### src/rtl/ecc_pkg.sv
// Shared definitions for the ecc_enc_dec APB job master: FSM states, register
// map, op/width codes and the ordered write list.
package ecc_pkg;

   typedef enum logic [2:0] {
      S_IDLE,
      S_SETUP,
      S_ACCESS,
      S_WAIT_DONE,
      S_RESULT
   } state_t;

   localparam logic [3:0] REG_CTRL     = 4'h0;
   localparam logic [3:0] REG_DATA_IN  = 4'h4;
   localparam logic [3:0] REG_CW_WIDTH = 4'h8;
   localparam logic [3:0] REG_NOISE    = 4'hC;

   localparam logic [1:0] OP_ENC  = 2'b00;
   localparam logic [1:0] OP_DEC  = 2'b01;
   localparam logic [1:0] OP_FULL = 2'b10;

   localparam logic [1:0] W_8  = 2'b00;
   localparam logic [1:0] W_16 = 2'b01;
   localparam logic [1:0] W_32 = 2'b10;

   // CTRL always goes last: its ACCESS phase is what starts ecc_enc_dec.
   function automatic logic [3:0] wr_reg(input logic [1:0] idx, input logic full);
      case (idx)
         2'd0:    wr_reg = REG_CW_WIDTH;
         2'd1:    wr_reg = REG_DATA_IN;
         2'd2:    wr_reg = full ? REG_NOISE : REG_CTRL;
         default: wr_reg = REG_CTRL;
      endcase
   endfunction

   function automatic logic wr_is_last(input logic [1:0] idx, input logic full);
      return full ? (idx == 2'd3) : (idx == 2'd2);
   endfunction

endpackage

### src/rtl/ecc_timeout_cnt.sv
// Saturating cycle counter used to bound the wait for operation_done.
module ecc_timeout_cnt #(
   parameter int unsigned TIMEOUT_CYCLES = 64
) (
   input  logic clk_i,
   input  logic rst_i,
   input  logic clr_i,
   input  logic en_i,
   output logic expired_o
);
   localparam int unsigned CW = (TIMEOUT_CYCLES > 2) ? $clog2(TIMEOUT_CYCLES) : 1;

   logic [CW-1:0] cnt_q, cnt_d;

   assign expired_o = (cnt_q == CW'(TIMEOUT_CYCLES - 1));

   always_comb begin
      cnt_d = cnt_q;
      if (clr_i)
         cnt_d = '0;
      else if (en_i && !expired_o)
         cnt_d = cnt_q + CW'(1);
   end

   always_ff @(posedge clk_i or posedge rst_i) begin
      if (rst_i) cnt_q <= '0;
      else       cnt_q <= cnt_d;
   end
endmodule

### src/rtl/ecc_apb_job_master.sv
// Takes one ECC job, programs ecc_enc_dec over APB (CTRL last), waits for
// operation_done with a timeout, and returns the result on a valid/ready port.
module ecc_apb_job_master
   import ecc_pkg::*;
#(
   parameter int unsigned DATA_WIDTH      = 32,
   parameter int unsigned AMBA_ADDR_WIDTH = 20,
   parameter int unsigned AMBA_WORD       = 32,
   parameter int unsigned TIMEOUT_CYCLES  = 64
) (
   input  logic                       clk,
   input  logic                       rst,
   input  logic                       job_valid,
   output logic                       job_ready,
   input  logic [1:0]                 job_ctrl,
   input  logic [1:0]                 job_width,
   input  logic [DATA_WIDTH-1:0]      job_data,
   input  logic [DATA_WIDTH-1:0]      job_noise,
   output logic [AMBA_ADDR_WIDTH-1:0] PADDR,
   output logic [AMBA_WORD-1:0]       PWDATA,
   output logic                       PSEL,
   output logic                       PENABLE,
   output logic                       PWRITE,
   input  logic                       enc_op_done,
   input  logic [DATA_WIDTH-1:0]      enc_data_out,
   input  logic [1:0]                 enc_num_of_errors,
   output logic                       res_valid,
   input  logic                       res_ready,
   output logic [DATA_WIDTH-1:0]      res_data,
   output logic [1:0]                 res_errors,
   output logic                       res_timeout
);
   state_t                     state_q;
   logic [1:0]                 wr_idx_q, ctrl_q, width_q;
   logic [DATA_WIDTH-1:0]      data_q, noise_q;
   logic                       job_ready_q, psel_q, penable_q, pwrite_q;
   logic [AMBA_ADDR_WIDTH-1:0] paddr_q;
   logic [AMBA_WORD-1:0]       pwdata_q;
   logic                       res_valid_q, res_timeout_q;
   logic [DATA_WIDTH-1:0]      res_data_q;
   logic [1:0]                 res_errors_q;

   logic [1:0]           wr_nxt_idx;
   logic [3:0]           wr_nxt_reg;
   logic [AMBA_WORD-1:0] wr_nxt_data;
   logic                 wr_last, tmo_expired;

   // ctrl=11 is handled as full channel, so bit 1 alone selects the NOISE write.
   always_comb begin
      wr_nxt_idx = wr_idx_q + 2'd1;
      wr_nxt_reg = wr_reg(wr_nxt_idx, ctrl_q[1]);
      wr_last    = wr_is_last(wr_idx_q, ctrl_q[1]);
      case (wr_nxt_reg)
         REG_CW_WIDTH: wr_nxt_data = AMBA_WORD'(width_q);
         REG_DATA_IN:  wr_nxt_data = AMBA_WORD'(data_q);
         REG_NOISE:    wr_nxt_data = AMBA_WORD'(noise_q);
         default:      wr_nxt_data = AMBA_WORD'(ctrl_q);
      endcase
   end

   ecc_timeout_cnt #(.TIMEOUT_CYCLES(TIMEOUT_CYCLES)) u_tmo (
      .clk_i     (clk),
      .rst_i     (rst),
      .clr_i     ((state_q == S_ACCESS) && wr_last),
      .en_i      (state_q == S_WAIT_DONE),
      .expired_o (tmo_expired)
   );

   always_ff @(posedge clk or posedge rst) begin
      if (rst) begin
         state_q       <= S_IDLE;
         wr_idx_q      <= '0;
         ctrl_q        <= '0;
         width_q       <= '0;
         data_q        <= '0;
         noise_q       <= '0;
         job_ready_q   <= 1'b0;
         psel_q        <= 1'b0;
         penable_q     <= 1'b0;
         pwrite_q      <= 1'b0;
         paddr_q       <= '0;
         pwdata_q      <= '0;
         res_valid_q   <= 1'b0;
         res_data_q    <= '0;
         res_errors_q  <= '0;
         res_timeout_q <= 1'b0;
      end else begin
         case (state_q)
            S_IDLE: begin
               if (job_valid && job_ready_q) begin
                  ctrl_q      <= job_ctrl;
                  width_q     <= job_width;
                  data_q      <= job_data;
                  noise_q     <= job_noise;
                  wr_idx_q    <= '0;
                  job_ready_q <= 1'b0;
                  psel_q      <= 1'b1;
                  pwrite_q    <= 1'b1;
                  penable_q   <= 1'b0;
                  paddr_q     <= AMBA_ADDR_WIDTH'(REG_CW_WIDTH);
                  pwdata_q    <= AMBA_WORD'(job_width);
                  state_q     <= S_SETUP;
               end else begin
                  job_ready_q <= 1'b1;
               end
            end
            S_SETUP: begin
               penable_q <= 1'b1;
               state_q   <= S_ACCESS;
            end
            S_ACCESS: begin
               if (wr_last) begin
                  psel_q    <= 1'b0;
                  penable_q <= 1'b0;
                  pwrite_q  <= 1'b0;
                  pwdata_q  <= '0;
                  state_q   <= S_WAIT_DONE;
               end else begin
                  wr_idx_q  <= wr_nxt_idx;
                  penable_q <= 1'b0;
                  paddr_q   <= AMBA_ADDR_WIDTH'(wr_nxt_reg);
                  pwdata_q  <= wr_nxt_data;
                  state_q   <= S_SETUP;
               end
            end
            S_WAIT_DONE: begin
               if (enc_op_done) begin
                  res_valid_q   <= 1'b1;
                  res_data_q    <= enc_data_out;
                  res_errors_q  <= enc_num_of_errors;
                  res_timeout_q <= 1'b0;
                  state_q       <= S_RESULT;
               end else if (tmo_expired) begin
                  res_valid_q   <= 1'b1;
                  res_data_q    <= '0;
                  res_errors_q  <= '0;
                  res_timeout_q <= 1'b1;
                  state_q       <= S_RESULT;
               end
            end
            S_RESULT: begin
               if (res_ready) begin
                  res_valid_q <= 1'b0;
                  job_ready_q <= 1'b1;
                  state_q     <= S_IDLE;
               end
            end
            default: state_q <= S_IDLE;
         endcase
      end
   end

   assign job_ready   = job_ready_q;
   assign PSEL        = psel_q;
   assign PENABLE     = penable_q;
   assign PWRITE      = pwrite_q;
   assign PADDR       = paddr_q;
   assign PWDATA      = pwdata_q;
   assign res_valid   = res_valid_q;
   assign res_data    = res_data_q;
   assign res_errors  = res_errors_q;
   assign res_timeout = res_timeout_q;
endmodule
### config.mk
export PLATFORM = asap7
export DESIGN_NAME = ecc_apb_job_master
export DESIGN_NICKNAME = d
export VERILOG_FILES = /design/src/rtl/ecc_pkg.sv /design/src/rtl/ecc_timeout_cnt.sv /design/src/rtl/ecc_apb_job_master.sv
export SDC_FILE = /design/constraint.sdc
export NUM_CORES = 1
export LEC_CHECK = 0
export ABC_AREA = 1
export BUFFER_PORTS_ARGS = -buffer_cell BUFx3_ASAP7_75t_R
export CORE_MARGIN = 2.5
export CORE_UTILIZATION = 47
export CORNER = BC
export CTS_CLUSTER_DIAMETER = 20
export DETAILED_ROUTE_END_ITERATION = 10
export PLACE_DENSITY = 0.74
export SLEW_MARGIN = 20
export SYNTH_ARGS = -nofsm -noshare
export SYNTH_HDL_FRONTEND = slang
export SYNTH_SLANG_ARGS = --single-unit
### constraint.sdc
# times in ps, capacitances in fF
create_clock -name clk -period 943 [get_ports clk]
set_clock_uncertainty 15 [all_clocks]
set_input_delay 188.6 -clock clk [delete_from_list [all_inputs] [get_ports clk]]
set_output_delay 188.6 -clock clk [all_outputs]
set_load 1 [all_outputs]
### Word level (Yosys, flattened, before mapping)

Cells that the tools add are included.

| cells by class | value |
|---|---|
| add/subtract/negate cells | 2 |
| equality and inequality tests | 17 |
| muxes and demuxes | 38 |
| reduce and logical (&&, ||, !) cells | 21 |

Operator list:

| kind | count |
|---|---|
| 32-bit 2-to-1 mux | 4 |
| 32-bit case mux with 3 select lines | 1 |
| 32-bit case mux with 2 select lines | 1 |
| 20-bit 2-to-1 mux | 2 |
| 20-bit case mux with 2 select lines | 1 |
| 3-bit case mux with 5 select lines | 1 |
| 3-bit 2-to-1 mux | 4 |
| 6-bit 2-to-1 mux | 2 |
| 4-bit case mux with 3 select lines | 1 |
| 3-bit AND reduction | 4 |
| 1-bit 2-to-1 mux | 10 |
| 2-bit 2-to-1 mux | 5 |
| 2-bit AND reduction | 5 |
| 2-bit nonzero test | 5 |
| 4-bit == test (second input constant) | 2 |
| 2-bit inequality test (second input constant) | 4 |
| 6-bit by 1-bit adder with 6-bit output (second input constant) | 1 |
| 2-bit == test (second input constant) | 3 |
| 3-bit by 2-bit == test with 1-bit output (second input constant) | 2 |
| 6-bit == test (second input constant) | 1 |
| 1-bit case mux with 2 select lines | 3 |
| 4-bit by 3-bit == test with 1-bit output (second input constant) | 1 |
| 4-bit 2-to-1 mux | 1 |
| 2-bit case mux with 2 select lines | 1 |
| 11 further kinds | 13 |

| storage, ports and cells | value |
|---|---|
| register bits | 170 |
| bits of input ports | 107 |
| logic and storage cells | 94 |

### Longest topological paths before layout

Gate-level depths: netlist of the first run.

| depth | value |
|---|---|
| word-level depth | 7 |
| depth in mapped cells | 8 |
| gate-level depth less buffers | 7 |

### Cells and area by module

From an unflattened synthesis of the first run, not the netlist that was laid out.

| unflattened totals | value |
|---|---|
| cell total of the unflattened synthesis | 770 |
| area, all modules | 110.094 um^2 |

Modules (own cells, without submodules):

| module | times used | cells an instance | area an instance (um^2) |
|---|---|---|---|
| ecc_apb_job_master | 1 | 724 | 104.014 |
| ecc_timeout_cnt | 1 | 46 | 6.080 |

### Worst setup path after synthesis of the first run

OpenSTA, ideal clock, no wires.

| timing path | value |
|---|---|
| kind | input -> register |
| start | input port job_valid |
| end | register ctrl_q[1] |
| arrival time | 279.3 ps |
| slack | 634.0 ps |
| stages | 5 |
| path buffers | 2 |
| path through | AND2x4 > BUFx2 > BUFx2 > AND3x1 > AO21x1 |

| on the way | value |
|---|---|
| cells in the longest elaborated chain, start to end | 2 |

RTL lines:

| element | line | RTL |
|---|---|---|
| start, declared | ecc_apb_job_master.sv:13 | `input logic job_valid,` |
| 1-bit logical AND | ecc_apb_job_master.sv:90 | `if (job_valid && job_ready_q) begin` |
| 2-bit AND reduction (no source line) | -- |  |
| end signal, assigned | ecc_apb_job_master.sv:91 | `ctrl_q <= job_ctrl;` |
| end, declared | ecc_apb_job_master.sv:34 | `logic [1:0] wr_idx_q, ctrl_q, width_q;` |

No other way between the ends.
A chain may end at the register's enable or synchronous reset.

### Worst setup path after layout of the first run

| timing path | value |
|---|---|
| start | input port job_valid |
| end | register noise_q[23] |

| on the way | value |
|---|---|
| cells in the longest elaborated chain, start to end | 2 |

RTL lines:

| element | line | RTL |
|---|---|---|
| 1-bit logical AND | ecc_apb_job_master.sv:90 |  |
| 2-bit AND reduction (no source line) | -- |  |
| end signal, assigned | ecc_apb_job_master.sv:94 | `noise_q <= job_noise;` |
| end, declared | ecc_apb_job_master.sv:35 | `logic [DATA_WIDTH-1:0] data_q, noise_q;` |

No other way between the ends.

==> results of run 1 <==
## power by group
part	internal (mW)	switching [mW]
clock	0.110	0.103
sequential	0.400	0.0737
combinational	0.249	0.317
## critical path, cell delays in order
cell    delay, ps
BUFx3          10
AND2x4         33
AND2x4         36
INVx2          62
AO21x1         28
## cells in the final DEF (no fill, tap or decap), types with 31 or more instances in the layout
cell and n:
TIEHIx1 152, OAI21x1 45, BUFx3 184, DFFASRHQNx1 152, OAI22x1 31, INVx1 156, AND3x1 70, AOI22x1 31
AO21x1 78, NAND2x1 56
## cells by family (layout without fill, tap and decap cells)
| group | after synthesis | in the layout | share of synthesized area [%] |
|---|---|---|---|
| compound gates | 196 | 196 | 20.69 |
| xor+xnor | 4 | 4 | 0.5939 |
| buf+inv | 224 | 379 | 11.26 |
| flops | 152 | 152 | 53.34 |
| other cells | 2 | 170 | 0.08098 |
| simple gates | 162 | 162 | 14.04 |
## registers in the layout (all words and copies together), names as in the netlist, 2 cells and up
register and flops:
PWDATA 32, data_q 32, noise_q 32, res_data 32, u_tmo.cnt_q 6, state_q 3
PADDR 2, ctrl_q 2, res_errors 2, width_q 2, wr_idx_q 2
## stage by stage
step           setup WS, ps  cell area (sq um)
6_report              554.8              135.2
5_1_grt               550.2              135.2
4_1_cts               557.7              135.2
3_5_place_dp          498.1              130.3
3_3_place_gp          499.8              129.7
2_1_floorplan         454.6              115.4
## cell type report
cell class / count / share of cell area, %
Sequential cell: 152 / 42.63
Multi-Input combinational cell: 362 / 28.23
Timing Repair Buffer: 186 / 12.38
Tie cell: 170 / 5.501
Inverter: 162 / 5.318
Clock buffer: 18 / 2.546
Tap cell: 110 / 2.373
Clock inverter: 13 / 1.025
## path summary, 6_finish.rpt
check / from / depth (start not counted) / endpoint / slack, ps
max: job_valid / 5 / noise_q[23]$_DFFE_PP0P_ / 555
min: res_errors[0]$_DFFE_PP0P_ / 1 / res_errors[0]$_DFFE_PP0P_ / 23
max reg2reg: job_ready$_DFFE_PP0P_ / 5 / noise_q[23]$_DFFE_PP0P_ / 639
min reg2reg: res_errors[0]$_DFFE_PP0P_ / 1 / res_errors[0]$_DFFE_PP0P_ / 23
max in group asynchronous: rst / 4 / noise_q[5]$_DFFE_PP0P_ / 682
min in group asynchronous: rst / 2 / noise_q[23]$_DFFE_PP0P_ / 111
## layer usage
layer  vias to the layer above  share of wire, %  GRT usage, %
M7                           -                 0             0
M6                           0                 0             0
M3                         514                44         13.27
M4                         168                11         2.876
M5                           4                12         5.527
M2                        4054                34         15.78
M1                        2796                 -             -
==> results.toml, run 1 <==
[run_status]
status = "finished, final reports clean"

[power]
power_density_nw_per_um2 = 9273
peakVddDrop_v = 0.002680
p_leak_nw = 61.71
p_total_mw = 1.253

[logic_synthesis]
syn_inst = 740
ys_ff_latch = 152
synth_top_area_share_pct = 53.34
synthArstFlopShare_pct = 100.0
synthTopCellsByCount = "INVx1 (157), DFFASRHQNx1 (152), AO21x1 (78)"
synthFlopType = "DFFASRHQNx1"
synth.distinct_cells = 28
synth.area.top_cells = "DFFASRHQNx1 (53%), INVx1 (6.4%), AO21x1 (6.3%)"
yosysWarnings = 1
yosysSeqAreaShare_pct = 53.34
avgSynthCellArea_sq_um = 0.1460
netlist_area_sq_um = 108.0
yosysMostFrequentCell = "INVx1"
synth.largest_area_cell = "DFFASRHQNx1"

[global_route]
grt_pass1_wl_um = 3887
overflow = 0
track_usage_pct = 7.520
grt_max_degree = 71
grt_pass1_vias = 6894

[routing]
m3WireLength_um = 1127
routedLengthm2_um = 860
drc = 0
viasPerCell = 6.425
wire_per_inst_um = 2.188
ant_nets = 0
totalWireLength_um = 2566
dr_wl_m4_um = 277
routed-via-count = 7536
dr.pass1.iters = 4
drt_iter0_markers = 202

[critical_path]
worstPathRequired_ps = 971
arrival_ps = 417
critPathMaxFanout = 70
critPathKind = "input port to register"
start_kind = "input port"
cp-end-kind = "register"

[clock_tree]
cts.htree.levels = 4
cts_tree = "built"
clk_latency_ps = 62
cts_buffer_depth = 2
clkSinkCount = 152
clk_pin_slew_ps = 14
cts_buffers = 17
cts_setup_buffers = 0
cts-root-buf = "BUFx4"
cts_resized = 0
postCtsHoldBufs = 0

[die]
io_pins = 199
die_h_um = 20.16
die_area_sq_um = 406.4
start_util_pct = 48.11
row_count = 55
core_sq_um = 224.5
die_w_um = 20.16

[placed_design]
dp_cells = 1142
io_buffers = 180
gp_congestion = 0.5374
hpwlAfterDp_um = 1878

[layout]
areaGrowthSynthToFinish_pct = 25.13
fin_cells = 1173
fin_util_pct = 60.20
n_fill_cell = 1273
antenna_cells = 0
seqCellArea_sq_um = 57.62
multi_input_area_sq_um = 38.16
nets = 1158
drive_gt1_share_pct = 22.77

[timing]
finalSetupTns_ps = 0
whs_ps = 22.96
setup_violations = 0
tightest_slew_ps = 204.9
period_share_pct = 41.17
fin_crit_ps = 388.2
fmax_mhz = 2576
rsz0062_at_grt = "false"
slew_viol_final = 0
hold_viol_final = 0
slew_headroom_pct = 35.96

[worst_hold_path]
hold_class = "register to register"

[run]
max_cap_viol_count = 0
Note: power is estimated with default switching activity, not from simulation.
==> run 2, diff against run 1 <==
Settings changed: ABC_AREA 1 to 0, PLACE_DENSITY 0.74 to 0.75.
Clock period 943 ps to 390 ps, I/O delays scaled along.
==> results.toml, run 2 <==
[logic_synthesis]
synth.largest_area_cell = "DFFASRHQNx1"
yosysMostFrequentCell = "DFFASRHQNx1"
synth_top_area_share_pct = 57.80
yosysSeqAreaShare_pct = 57.80
ys_ff_latch = 152
synth.distinct_cells = 34
synthTopCellsByCount = "DFFASRHQNx1 (152), INVx1 (84), NAND2x1 (73)"
syn_inst = 607
netlist_area_sq_um = 99.68
synth.area.top_cells = "DFFASRHQNx1 (58%), OA21x2 (7.3%), NAND2x1 (6.4%)"
avgSynthCellArea_sq_um = 0.1642
synthArstFlopShare_pct = 100.0
yosysWarnings = 1
synthFlopType = "DFFASRHQNx1"

[power]
clkPwrFrac_pct = 18.4
power.switching_mw = 0.9904
pwr-share-seq_pct = 39.6
combPwrFrac_pct = 42.0
netSwitchingFraction_pct = 34.10
power_density_nw_per_um2 = 22830
peakVddDrop_v = 0.006210
p_total_mw = 2.905
p_int_mw = 1.914
p_leak_nw = 57.40

[critical_path]
regToRegSetupSlack_ps = 122
arrival_ps = 299
worstPathRequired_ps = 421
crit_family = "buffers and inverters"
worst-path-buf-inv = 2
crit_slowest_cell = "DFFASRHQNx1"
worst_r2r_endpoint = "PWDATA[29]$_DFFE_PP0P_"
r2r_cells = 5
start_kind = "register"
critPathMaxFanout = 20
cp-end-kind = "register"
reg2reg_from = "wr_idx_q[1]$_DFFE_PP0P_"
path_cells = "INVx2 > OR3x1 > BUFx3 > OAI22x1 > AO22x1"
critPathKind = "register to register"
worst_path_largest_cell_delay_ps = 65

[timing]
finalSetupTns_ps = 0
hold_viol_final = 0
rsz0062_at_grt = "false"
slew_viol_final = 0
period_share_pct = 68.78
fin_ws_ps = 121.8
fmax_mhz = 3728
setup_violations = 0
fin_crit_ps = 268.2
slew_headroom_pct = 43.68
tightest_slew_ps = 180.2

[die]
row_count = 53
start_util_pct = 48.13
die_area_sq_um = 382.7
die_h_um = 19.56
die_w_um = 19.56
io_pins = 199
core_sq_um = 207.1

[placed_design]
gp_congestion = 0.5342
dp_cells = 1011
io_buffers = 180
hpwlAfterDp_um = 1788
dp_slack_ps = 121.8

[routing]
ant_nets = 0
totalWireLength_um = 2415
dr.pass1.iters = 3
viasPerCell = 6.689
routed-via-count = 6970
drt_iter0_markers = 180
drc = 0
wire_per_inst_um = 2.318

[clock_tree]
cts.htree.levels = 4
clkSinkCount = 152
cts_resized = 0
cts_buffers = 17
postCtsHoldBufs = 0
clk_latency_ps = 64
clk_pin_slew_ps = 14
cts_setup_buffers = 0
cts_tree = "built"
cts-root-buf = "BUFx4"
cts_buffer_depth = 2

[layout]
mostFrequentLayoutCells = "BUFx3 (186), DFFASRHQNx1 (152), TIEHIx1 (152), INVx1 (83), NAND2x1 (72)"
antenna_cells = 0
areaGrowthSynthToFinish_pct = 27.63
nets = 1031
fin_cells = 1042
drive_gt1_share_pct = 34.40
final_common_cell = "BUFx3"

[global_route]
grt_max_degree = 70
grt_pass1_wl_um = 3662
track_usage_pct = 7.527
grt_pass1_vias = 6519
overflow = 0

[run]
max_cap_viol_count = 0

[worst_hold_path]
hold_class = "input port to register"
holdPathStages = 2
min_to = "noise_q[1]$_DFFE_PP0P_"
hold_start = "job_noise[1]"

[run_status]
status = "finished, final reports clean"
## run 2: cell types whose count changed after synthesis, moves of 32 or more
cell     change
AND3x1      -65
AO21x1      -71
AO22x1      +32
AO32x1      +35
OA21x2      +68
OAI21x1     -42
INVx1       -73
## run 2: cell families after synthesis
logic type,synth area share [%]
AOI/OAI and AO/OA,23.27
xor gates and xnor gates,0.3218
buffers and inverters,8.644
DFF,57.80
other,0.08776
and+or+nand+nor,9.873
## run 2: cell type report
class                      instances  area, sq um
tie                              170        7.436
multi-input combinational        306        33.42
sequential                       152        57.62
tap                              106        3.091
clock inverter                     9       0.7873
inverter                          86        3.820
fill                            1098        79.87
timing repair buffer             191        17.00
clock buffer                      22        4.053
## run 2: worst register-to-register path, delay by kind of cell, from the launching register on
family                 cells  stage delay [ps]
AND/OR/NAND/NOR            1               57
AO/OA/AOI/OAI              2               41
flip-flops                 1               65
buffers and inverters      2               71
## run 2: how the worst max path moves through the flow
stage | startpoint | cells after the start | to
4_1_cts | wr_idx_q[1]$_DFFE_PP0P_ | 5 | PWDATA[29]$_DFFE_PP0P_
6_report | wr_idx_q[1]$_DFFE_PP0P_ | 5 | PWDATA[29]$_DFFE_PP0P_
5_1_grt | wr_idx_q[1]$_DFFE_PP0P_ | 5 | PWDATA[29]$_DFFE_PP0P_
3_5_place_dp | job_valid | 6 | noise_q[13]$_DFFE_PP0P_
2_1_floorplan | rst | 1 | PADDR[2]$_DFFE_PP0P_
3_3_place_gp | job_valid | 6 | data_q[14]$_DFFE_PP0P_
## run 2: power groups by stage
stage,Combinational (mW),Sequential [mW],Clock (mW)
after floorplan,0.949,1.14,0
after global placement,1.21,1.16,0
after detailed placement,1.23,1.16,0
after CTS,1.23,1.15,0.540
after global routing,1.28,1.17,0.558
final,1.22,1.15,0.535
## run 2: routing by layer
layer  wire [um]  vias to the layer above  GRT usage (%)
M2           767                     3800          14.65
M1             -                     2518              -
M7             0                        -              0
M6             0                        6              0
M3          1058                      460          13.36
M4           248                      178          3.323
M5           339                        8          6.302
## run 2: through the flow
| step | hold slack [ps] | utilization (%) | cell area (sq um) |
|---|---|---|---|
| 6_report | 10.72 | 61.43 | 127.2 |
| 3_3_place_gp | 23.39 | 59.10 | 122.4 |
| 3_5_place_dp | 23.95 | 59.10 | 122.4 |
| 5_1_grt | 7.962 | 61.43 | 127.2 |
| 2_1_floorplan | 21.86 | - | 107.0 |
| 4_1_cts | 11.18 | 61.43 | 127.2 |
